===== src/rtl/manejo_escritura_resultado.sv =====
// Packs filtered pixels MSB-first into memory words and writes each word to
// result memory with the request/complete/release handshake.
module manejo_escritura_resultado #(
  parameter int unsigned BITS_FILA          = 64,
  parameter int unsigned BITS_PIXEL         = 8,
  parameter int unsigned BITS_DIRECCION_MEM = 17,
  parameter int unsigned COLUMNA_MEM        = 0,
  parameter int unsigned SUMA_SIG_FILA      = 256,
  parameter int unsigned CANTIDAD_PALABRAS  = 256
) (
  input  logic                          clk,
  input  logic                          reset,
  input  logic                          iniciar_proceso,
  input  logic [BITS_PIXEL-1:0]         pixel_filtrado,
  input  logic                          pixel_valido,
  input  logic                          transaccion_mem_completada,
  output logic                          listo_para_pixel,
  output logic                          escribir_mem,
  output logic [BITS_FILA-1:0]          datos_mem,
  output logic [BITS_DIRECCION_MEM-1:0] direccion_mem,
  output logic                          liberar_bus_mem,
  output logic                          escritura_completa
);

  localparam int unsigned PIX_POR_FILA = BITS_FILA / BITS_PIXEL;
  localparam int unsigned BITS_CNT_PIX = (PIX_POR_FILA > 1) ? $clog2(PIX_POR_FILA) : 1;
  localparam int unsigned BITS_CNT_PAL = $clog2(CANTIDAD_PALABRAS + 1);

  localparam logic [BITS_DIRECCION_MEM-1:0] DIR_INICIAL = BITS_DIRECCION_MEM'(COLUMNA_MEM);
  localparam logic [BITS_DIRECCION_MEM-1:0] DIR_PASO    = BITS_DIRECCION_MEM'(SUMA_SIG_FILA);
  localparam logic [BITS_CNT_PIX-1:0]       ULT_PIX     = BITS_CNT_PIX'(PIX_POR_FILA - 1);
  localparam logic [BITS_CNT_PAL-1:0]       ULT_PAL     = BITS_CNT_PAL'(CANTIDAD_PALABRAS - 1);

  typedef enum logic [2:0] {
    REPOSO,
    ACUMULAR,
    ESCRIBIR,
    LIBERAR,
    FIN
  } estado_t;

  estado_t                         estado_q;
  logic [BITS_CNT_PIX-1:0]         cnt_pix_q;
  logic [BITS_CNT_PAL-1:0]         cnt_pal_q;
  logic [BITS_FILA-1:0]            datos_q;
  logic [BITS_FILA-1:0]            datos_d;
  logic [BITS_DIRECCION_MEM-1:0]   dir_q;
  logic [BITS_DIRECCION_MEM-1:0]   dir_d;
  logic                            listo_q;
  logic                            esc_q;
  logic                            lib_q;
  logic                            fin_q;

  // New pixel enters the low byte, so the first pixel of a word ends up on top.
  always_comb begin
    datos_d = (datos_q << BITS_PIXEL) | BITS_FILA'(pixel_filtrado);
    dir_d   = dir_q + DIR_PASO;
  end

  always_ff @(posedge clk or posedge reset) begin
    if (reset) begin
      estado_q  <= REPOSO;
      cnt_pix_q <= '0;
      cnt_pal_q <= '0;
      datos_q   <= '0;
      dir_q     <= DIR_INICIAL;
      listo_q   <= 1'b0;
      esc_q     <= 1'b0;
      lib_q     <= 1'b0;
      fin_q     <= 1'b0;
    end else begin
      lib_q <= 1'b0;
      fin_q <= 1'b0;
      case (estado_q)
        REPOSO: begin
          if (iniciar_proceso) begin
            estado_q  <= ACUMULAR;
            dir_q     <= DIR_INICIAL;
            cnt_pix_q <= '0;
            cnt_pal_q <= '0;
            listo_q   <= 1'b1;
          end
        end
        ACUMULAR: begin
          if (pixel_valido) begin
            datos_q <= datos_d;
            if (cnt_pix_q == ULT_PIX) begin
              cnt_pix_q <= '0;
              estado_q  <= ESCRIBIR;
              listo_q   <= 1'b0;
              esc_q     <= 1'b1;
            end else begin
              cnt_pix_q <= cnt_pix_q + 1'b1;
            end
          end
        end
        ESCRIBIR: begin
          if (transaccion_mem_completada) begin
            estado_q <= LIBERAR;
            esc_q    <= 1'b0;
            lib_q    <= 1'b1;
          end
        end
        LIBERAR: begin
          dir_q     <= dir_d;
          cnt_pal_q <= cnt_pal_q + 1'b1;
          if (cnt_pal_q == ULT_PAL) begin
            estado_q <= FIN;
            fin_q    <= 1'b1;
          end else begin
            estado_q <= ACUMULAR;
            listo_q  <= 1'b1;
          end
        end
        FIN: begin
          estado_q <= REPOSO;
        end
        default: begin
          estado_q <= REPOSO;
          listo_q  <= 1'b0;
          esc_q    <= 1'b0;
        end
      endcase
    end
  end

  assign listo_para_pixel   = listo_q;
  assign escribir_mem       = esc_q;
  assign datos_mem          = datos_q;
  assign direccion_mem      = dir_q;
  assign liberar_bus_mem    = lib_q;
  assign escritura_completa = fin_q;

endmodule


===== config.mk =====
export PLATFORM = asap7
export DESIGN_NAME = manejo_escritura_resultado
export DESIGN_NICKNAME = d
export VERILOG_FILES = /design/src/rtl/manejo_escritura_resultado.sv
export SDC_FILE = /design/constraint.sdc
export NUM_CORES = 1
export LEC_CHECK = 0
export BUFFER_PORTS_ARGS = -buffer_cell BUFx3_ASAP7_75t_R
export CAP_MARGIN = 5
export CORE_MARGIN = 1
export CORE_UTILIZATION = 50
export CORNER = TC
export CTS_CLUSTER_DIAMETER = 8
export CTS_CLUSTER_SIZE = 8
export DETAILED_ROUTE_END_ITERATION = 10
export HOLD_SLACK_MARGIN = 10.0
export MAX_ROUTING_LAYER = M5
export PLACE_DENSITY = 0.74
export RECOVER_POWER = 25
export SLEW_MARGIN = 20
export SYNTH_ARGS = -nofsm -noshare
export SYNTH_HDL_FRONTEND = slang
export SYNTH_SLANG_ARGS = --single-unit

===== constraint.sdc =====
# times in ps, capacitances in fF
create_clock -name clk -period 340 [get_ports clk]
set_input_delay 68 -clock clk [delete_from_list [all_inputs] [get_ports clk]]
set_output_delay 68 -clock clk [all_outputs]
set_load 2 [all_outputs]

Word-level counts from Yosys, hierarchy flattened
Index checks and enable logic that the tools add are counted.
W data, S select, Z words.
{ "op_classes": {"n_addsub": 3, "mul": 0, "div": 0, "order_cmp": 0, "n_eq_ne": 11, "shift": 0, "n_mux": 27, "bitwise": 3, "reduce_logical": 11} }
{ "ops": {"columns": ["cell", "count"], "rows": [
  ["$or A64 B8 Y64", 1],
  ["$pmux W17 S2", 1],
  ["$mux W3", 8],
  ["$pmux W9 S2", 1],
  ["$add A17 B9 Y17 const B", 1],
  ["$mux W17", 1],
  ["$pmux W3 S4", 1],
  ["$mux W1", 11],
  ["$ne A2 B2 Y1 const B", 5],
  ["$add A9 B1 Y9 const B", 1],
  ["$eq A9 B8 Y1 const B", 1],
  ["$mux W9", 1],
  ["$reduce_and A4 Y1", 2],
  ["$eq A3 B2 Y1 const B", 2],
  ["$eq A3 B3 Y1 const B", 2],
  ["$pmux W3 S2", 1],
  ["$reduce_and A5 Y1", 1],
  ["$pmux W1 S4", 1],
  ["$reduce_and A2 Y1", 2],
  ["$reduce_bool A2 Y1", 2],
  ["$add A3 B1 Y3 const B", 1],
  ["$eq A3 B1 Y1 const B", 1],
  ["$logic_not A3 Y1", 1],
  ["$pmux W1 S3", 1],
  ["other kinds (4)", 5]
]} }
{ "word_totals": {"reg_bits": 100, "latchBits": 0, "ram_bits": 0, "rom_bits": 0, "input_bits": 13, "output_inout_bits": 85, "memories": 0} }

Longest topological paths before layout
Gate-level depths: netlist of the first run.
{ "logic_depth": {"ltp_word": 4, "mapped_depth": 8} }

Worst setup path before layout of the first run
Ideal clock, no wire load.
{ "synth_timing": {"path_kind": "register to register", "startpoint": "reg dir_q[8] (netlist: direccion_mem[8])", "endpoint": "reg dir_q[16] (netlist: direccion_mem[16])", "setup_time_ps": 8.5, "t_arrival_ps": 274.4, "path_slack_ps": 57.1, "path_stages_with_launch": 6, "cell_sequence": "DFFASRHQNx1 OR4x1 OR5x1 OR3x1 OA211x2 AO21x2"} }
{ "synth_between": {"elab_chain_cells": 2} }
{ "synth_rtl": {"columns": ["item", "line", "rtl"], "rows": [
  ["start, declared", "47", "logic [BITS_DIRECCION_MEM-1:0] dir_q;"],
  ["start signal, assigned", "105", "dir_q <= dir_d;"],
  ["$add A17 B9 Y17", "57", "dir_d = dir_q + DIR_PASO;"],
  ["$pmux W17 S2", "74", "case (estado_q)"]
]} }
No other way between the ends.
A chain may end at the register's enable or synchronous reset.

Worst setup path in the final report of the first run
{ "layout_timing": {"startpoint": "reg estado_q[2]", "endpoint": "reg datos_q[25] (netlist: datos_mem[25])"} }
{ "layout_between": {"elab_chain_cells": 2} }
{ "layout_rtl": {"columns": ["item", "line", "rtl"], "rows": [
  ["start, declared", "42", "estado_t estado_q;"],
  ["start signal, assigned", "62", "estado_q <= REPOSO;"],
  ["start signal, assigned", "77", "estado_q <= ACUMULAR;"],
  ["start signal, assigned", "89", "estado_q <= ESCRIBIR;"],
  ["$eq A3 B1 Y1", "74", null],
  ["$reduce_and A2 Y1 (no source line)", null, null],
  ["end signal, assigned", "86", "datos_q <= datos_d;"],
  ["end, declared", "45", "logic [BITS_FILA-1:0] datos_q;"]
]} }
No other way between the ends.

==> results of run 1 <==
## worst reg2reg max path, stage by stage (launching register included)
cell and delay, ps:
DFFASRHQNx1 91, INVx2 28, OR4x1 57, BUFx6f 49
NAND2x1 63, OA21x2 26
## layer usage
| metal | track usage (%) | up-vias | wire length [um] |
|---|---|---|---|
| M2 | 19.6 | 2327 | 455 |
| M6 | - | 0 | 0 |
| M3 | 14.1 | 231 | 501 |
| M5 | 3.50 | 0 | 45 |
| M4 | 2.64 | 53 | 97 |
| M7 | - | - | 0 |
| M1 | - | 1663 | - |
## state kept, by name, indices dropped and copies added, names as in the netlist
name                count
listo_para_pixel        1
liberar_bus_mem         1
cnt_pix_q               3
escribir_mem            1
cnt_pal_q               9
escritura_completa      1
estado_q                3
direccion_mem           9
datos_mem              64
## worst min-delay path by stage
| stage | end | cells past startpoint | start |
|---|---|---|---|
| after floorplan | datos_mem[0] | 2 | datos_mem[0] |
| after global placement | datos_mem[48] | 2 | datos_mem[48] |
| after detailed placement | datos_mem[17] | 2 | datos_mem[17] |
| after CTS | liberar_bus_mem | 2 | transaccion_mem_completada |
| after global routing | liberar_bus_mem | 2 | transaccion_mem_completada |
| final | liberar_bus_mem | 2 | transaccion_mem_completada |
## final cells by class
cell class	instances	area, um^2	area share (%)
Tap cell	82	2.39	3.03
Sequential cell	92	34.9	44.2
Inverter	97	4.30	5.45
Timing Repair Buffer	96	8.47	10.7
Tie cell	100	4.37	5.55
Clock buffer	15	1.82	2.31
Multi-Input combinational cell	235	22.6	28.7
## cells in the mapped netlist
master | n | area, um^2
INVx2 | 4 | 0.233
AO31x2 | 1 | 0.233
AND3x1 | 13 | 1.14
BUFx3 | 7 | 0.612
XNOR2x2 | 1 | 0.160
NAND3x1 | 1 | 0.160
OAI21x1 | 8 | 0.933
AO21x2 | 1 | 0.102
AND2x2 | 5 | 0.437
AO21x1 | 28 | 2.45
OR5x1 | 2 | 0.233
OR3x1 | 9 | 0.787
OR4x1 | 6 | 0.612
BUFx2 | 21 | 1.53
DFFASRHQNx1 | 92 | 34.9
OA21x2 | 75 | 7.65
INVx1 | 93 | 4.07
AOI21x1 | 1 | 0.117
OA31x2 | 1 | 0.219
NAND2x1 | 68 | 5.95
OA211x2 | 3 | 0.350
AND4x1 | 4 | 0.408
OR2x2 | 4 | 0.350
NOR2x1 | 4 | 0.350
BUFx6f | 1 | 0.146
TIELOx1 | 1 | 0.0437
TIEHIx1 | 1 | 0.0437
## power breakdown
group / switching [mW] / internal (mW) / leakage, nW / total [mW]
Clock: 0.0992 / 0.0975 / 2.30 / 0.197
Sequential: 0.0999 / 0.488 / 16.9 / 0.588
Combinational: 0.359 / 0.377 / 40.1 / 0.736
## kinds of logic (layout without fill, tap and decap cells)
group / count (synthesis) / in the layout / share of synthesized area (%)
AO/OA/AOI/OAI: 118 / 118 / 18.8
XOR/XNOR: 1 / 1 / 0.250
buffers and inverters: 126 / 208 / 10.3
flip-flops: 92 / 92 / 54.3
other: 2 / 100 / 0.136
AND/OR/NAND/NOR: 116 / 116 / 16.2
## metrics by stage
| stage | setup slack (ps) | util [%] | power [mW] |
|---|---|---|---|
| 2_1_floorplan | 29.3 | - | 1.13 |
| 3_3_place_gp | 35.9 | 61.8 | 1.33 |
| 3_5_place_dp | 30.1 | 61.8 | 1.34 |
| 4_1_cts | 26.4 | 63.3 | 1.53 |
| 5_1_grt | 4.05 | 63.1 | 1.59 |
| 6_report | 9.90 | 63.1 | 1.52 |
==> run_results.csv, run 1 <==
group,metric,value,unit
timing,fin_skew,4.23,ps
global_route,grt-ovfl-total,0,
timing,fin_setup_tns,0,ps
setup_path,start_kind,"register",
setup_path,cp.arrival,377,ps
cells_and_area,diodes,0,
clocking,postCtsSetupRepairBufs,0,
route,ant_nets,0,
setup_path,crit_chain,"INVx2 -> OR4x1 -> BUFx6f -> NAND2x1 -> OA21x2",
timing,hold_violations,0,
global_route,grt_use_total,10.4,%
yosys,synthDistinctLibCells,27,
clocking,clk_latency,65,ps
floorplan,initial_utilization,51.4,%
global_route,grt_max_degree,76,
power_and_ir_drop,ir_worst_vdd,8.63,mV
clocking,clkSinkCount,92,
clocking,cts_hold_buffers,0,
setup_path,crit_buf_inv,2,
setup_path,worstPathMaxFanout,75,
placement,dp_hpwl,793,um
placement,postPlaceCellArea,77.2,um^2
cells_and_area,fin_area,78.9,um^2
cells_and_area,final_common_cell,"INVx1",
clocking,cts_inserted_buffers,9,
floorplan,die_w,13.3,um
route,dr.first_iter.drc_count,139,
setup_path,r2r.worst_path.cells,5,
timing,fmax,3030,MHz
setup_path,end_kind,"register",
floorplan,std_cell_rows,41,
global_route,grt_pass1_vias,4101,
timing,rsz0062_at_grt,"no",
power_and_ir_drop,p_per_area,19300,nW/um^2
clocking,cts_root_buf,"BUFx4",
floorplan,coreArea,125,um^2
floorplan,die-height,13.3,um
setup_path,worstSetupPathType,"reg -> reg",
floorplan,pin_count,98,
setup_path,worstSetupEndpoint,"datos_mem[25]",
cells_and_area,fin_nets,644,
timing,maxSlewViolCount,48,
clocking,clk_pin_slew,24,ps
power_and_ir_drop,power_leakage,59.3,nW
clocking,tritoncts,"built",
route,vias,4274,
cells_and_area,drive_gt1_share,32.4,%
placement,port_buffers,89,
setup_path,regToRegEndpoint,"datos_mem[25]",
route,viasPerCell,5.96,
flow_run,max_cap_viol_count,0,
run_status,violations,"max-slew violations",
yosys,ys_seq_area_share,54.3,%
floorplan,die-area,178,um^2
route,wirelength,1100,um
clocking,clk_path_buf_depth,2,
setup_path,path_delay_family,"flip-flops",
cells_and_area,stdcell_count,717,
setup_path,critPathRequiredTime,387,ps
timing,finalCritPeriodShare,97.1,%
setup_path,regToRegStartpoint,"estado_q[2]",
yosys,avgSynthCellArea,0.141,um^2
route,drc,0,
placement,dp.cells,702,
placement,routabilityCongestion,0.572,
cells_and_area,areaGrowthSynthToFinish,22.9,%
yosys,postSynthCellCount,455,
yosys,ys_seq_elements,92,
min_path,hold_class,"in -> reg",
timing,tightest_slew,408,ps
cells_and_area,fillCellCount,680,
clocking,cts_max_level,3,
global_route,grt_pass1_wl,1870,um
setup_path,reg2reg_setup_slack,10,ps
cells_and_area,final_cell_mix,"INVx1 (93), DFFASRHQNx1 (92), TIEHIx1 (92)",
yosys,syn-cell-area,64.2,um^2
setup_path,slowest_stage,"DFFASRHQNx1",
setup_path,critPathLaunch,"estado_q[2]",
clocking,cts_resized,0,
setup_path,cp.depth,5,
timing,slew_headroom,-27.5,%
route,wire_per_inst,1.53,um
timing,period_minus_slack,330,ps
yosys,ys_warn_count,1,
setup_path,cp_slowest_stage_delay,91,ps
timing,whs,17.3,ps
run_status,status,"finished, violations left",
route,drt_first_pass_iters,3,
timing,setup_violations,0,
No activity file was read; power rests on OpenSTA's default activity.
==> run 2, diff against run 1 <==
--- a/config.mk
+++ b/config.mk
@@ -8,14 +8,13 @@
 export BUFFER_PORTS_ARGS = -buffer_cell BUFx3_ASAP7_75t_R
 export CAP_MARGIN = 5
 export CORE_MARGIN = 1
-export CORE_UTILIZATION = 50
+export CORE_UTILIZATION = 38
 export CORNER = TC
 export CTS_CLUSTER_DIAMETER = 8
 export CTS_CLUSTER_SIZE = 8
 export DETAILED_ROUTE_END_ITERATION = 10
 export HOLD_SLACK_MARGIN = 10.0
 export MAX_ROUTING_LAYER = M5
-export PLACE_DENSITY = 0.74
 export RECOVER_POWER = 25
 export SLEW_MARGIN = 20
 export SYNTH_ARGS = -nofsm -noshare
==> run 2 against run 1 <==
Compared with the run above:
- the run still ends with max-slew violations unresolved
- final area is 1.0% higher
- global-route usage is 2.2 points lower
- via count is 1.1% lower
- core utilization decreased by 15 points
- sequential power about the same
- count of clock-buffer cells in the layout down 1
- sequential share of layout area down 0.45 points
- sequential cell count is the same
- power increased by 0.36%
- die area grew 27%
- critical path depth did not move
- routed wire length rose by 1.9%
- largest cell class unchanged
- largest power group unchanged
==> run_results.csv, run 2 (synthesis results as in run 1) <==
group,metric,value,unit
run_status,status,"finished, violations left",
run_status,violations,"max-slew violations",
global_route,grt_pass1_vias,4043,
floorplan,die-area,225,um^2
global_route,grt_use_total,8.22,%
placement,port_buffers,89,
cells_and_area,post-route-util,48.5,%
global_route,grt-ovfl-total,0,
route,ant_nets,0,
setup_path,critPathRequiredTime,400,ps
timing,setup_slack,38.6,ps
floorplan,die-height,15.0,um
placement,dp.cells,718,
power_and_ir_drop,p_per_area,19200,nW/um^2
power_and_ir_drop,ir_worst_vdd,4.43,mV
clocking,postCtsSetupRepairBufs,0,
cells_and_area,drive_gt1_share,33.0,%
timing,setup_violations,0,
clocking,cts_max_level,3,
setup_path,cp.arrival,361,ps
route,wirelength,1120,um
power_and_ir_drop,sequentialPowerShare,38.4,%
clocking,clkSinkCount,92,
power_and_ir_drop,power_switching,0.565,mW
route,drt_first_pass_iters,4,
timing,whs,17.0,ps
cells_and_area,stdcell_count,734,
timing,rsz0062_at_grt,"no",
clocking,cts_hold_buffers,0,
floorplan,coreArea,164,um^2
timing,period_minus_slack,301,ps
timing,finalCritPeriodShare,88.6,%
power_and_ir_drop,pwr-share-clk,12.9,%
setup_path,worstSetupPathType,"reg -> reg",
clocking,cts_root_buf,"BUFx4",
cells_and_area,fin_area,79.7,um^2
global_route,grt_pass1_wl,1880,um
cells_and_area,final_cell_mix,"BUFx3 (94), INVx1 (93), DFFASRHQNx1 (92), TIEHIx1 (92), OA21x2 (75)",
power_and_ir_drop,p_total,1.53,mW
flow_run,max_cap_viol_count,0,
clocking,clk_latency,65,ps
floorplan,die_w,15.0,um
power_and_ir_drop,power.share.combinational,48.7,%
timing,fin_setup_tns,0,ps
route,vias,4227,
cells_and_area,areaGrowthSynthToFinish,24.1,%
cells_and_area,fillCellCount,877,
route,wire_per_inst,1.53,um
placement,routabilityCongestion,0.578,
power_and_ir_drop,p_int,0.962,mW
power_and_ir_drop,power_leakage,60.1,nW
timing,fmax,3320,MHz
cells_and_area,largest_reg_flops,64,
route,drc,0,
route,viasPerCell,5.76,
floorplan,std_cell_rows,47,
placement,postPlaceCellArea,78.1,um^2
timing,hold_violations,0,
clocking,clk_path_buf_depth,2,
timing,slew_headroom,-23.7,%
cells_and_area,final_common_cell,"BUFx3",
global_route,grt_max_degree,47,
cells_and_area,diodes,0,
setup_path,start_kind,"register",
setup_path,worstPathMaxFanout,6,
floorplan,initial_utilization,39.0,%
floorplan,pin_count,98,
clocking,tritoncts,"built",
clocking,clk_pin_slew,25,ps
power_and_ir_drop,switching_share,37.0,%
clocking,cts_resized,0,
placement,dp_slack,45.7,ps
route,dr.first_iter.drc_count,89,
setup_path,end_kind,"register",
clocking,cts_inserted_buffers,9,
placement,dp_hpwl,813,um
min_path,hold_class,"in -> reg",
cells_and_area,fin_nets,648,
timing,tightest_slew,396,ps
timing,fin_skew,4.74,ps
timing,maxSlewViolCount,47,
-- run 2: worst paths after layout --
path	startpoint	to	slack (ps)	cells after the start
max	direccion_mem[8]	direccion_mem[16]	39	5
min	transaccion_mem_completada	liberar_bus_mem	17	2
max reg2reg	direccion_mem[8]	direccion_mem[16]	39	5
min reg2reg	datos_mem[7]	datos_mem[7]	69	2
max in group asynchronous	reset	datos_mem[12]	60	3
min in group asynchronous	reset	datos_mem[20]	104	2
-- run 2: layer usage --
metal	track usage (%)	wire [um]
M7	-	0
M5	2.94	50
M4	1.89	79
M2	15.4	495
M3	11.1	495
M6	-	0
-- run 2: final cells by class --
type	instances	area (um^2)	share of cell area, %
tie cells	100	4.37	5.49
clock buffers	14	1.65	2.07
repair buffers	100	8.94	11.2
well taps	94	2.74	3.44
flip-flops and latches	92	34.9	43.8
inverters	97	4.30	5.40
multi-input cells	235	22.6	28.4
clock inverters	2	0.175	0.220
-- run 2: power by group through the flow --
stage	Sequential [mW]	Clock, mW	Combinational, mW
after detailed placement	0.597	0	0.750
after global routing	0.595	0.210	0.785
after CTS	0.587	0.201	0.754
after floorplan	0.583	0	0.548
after global placement	0.595	0	0.746
final	0.586	0.196	0.744
-- run 2: worst max-delay path, cell delays in order, from the launching register on --
cell and delay [ps]:
DFFASRHQNx1 79, OR4x1 52, OR5x1 61, OR3x1 43, OA211x2 36, AO21x2 25
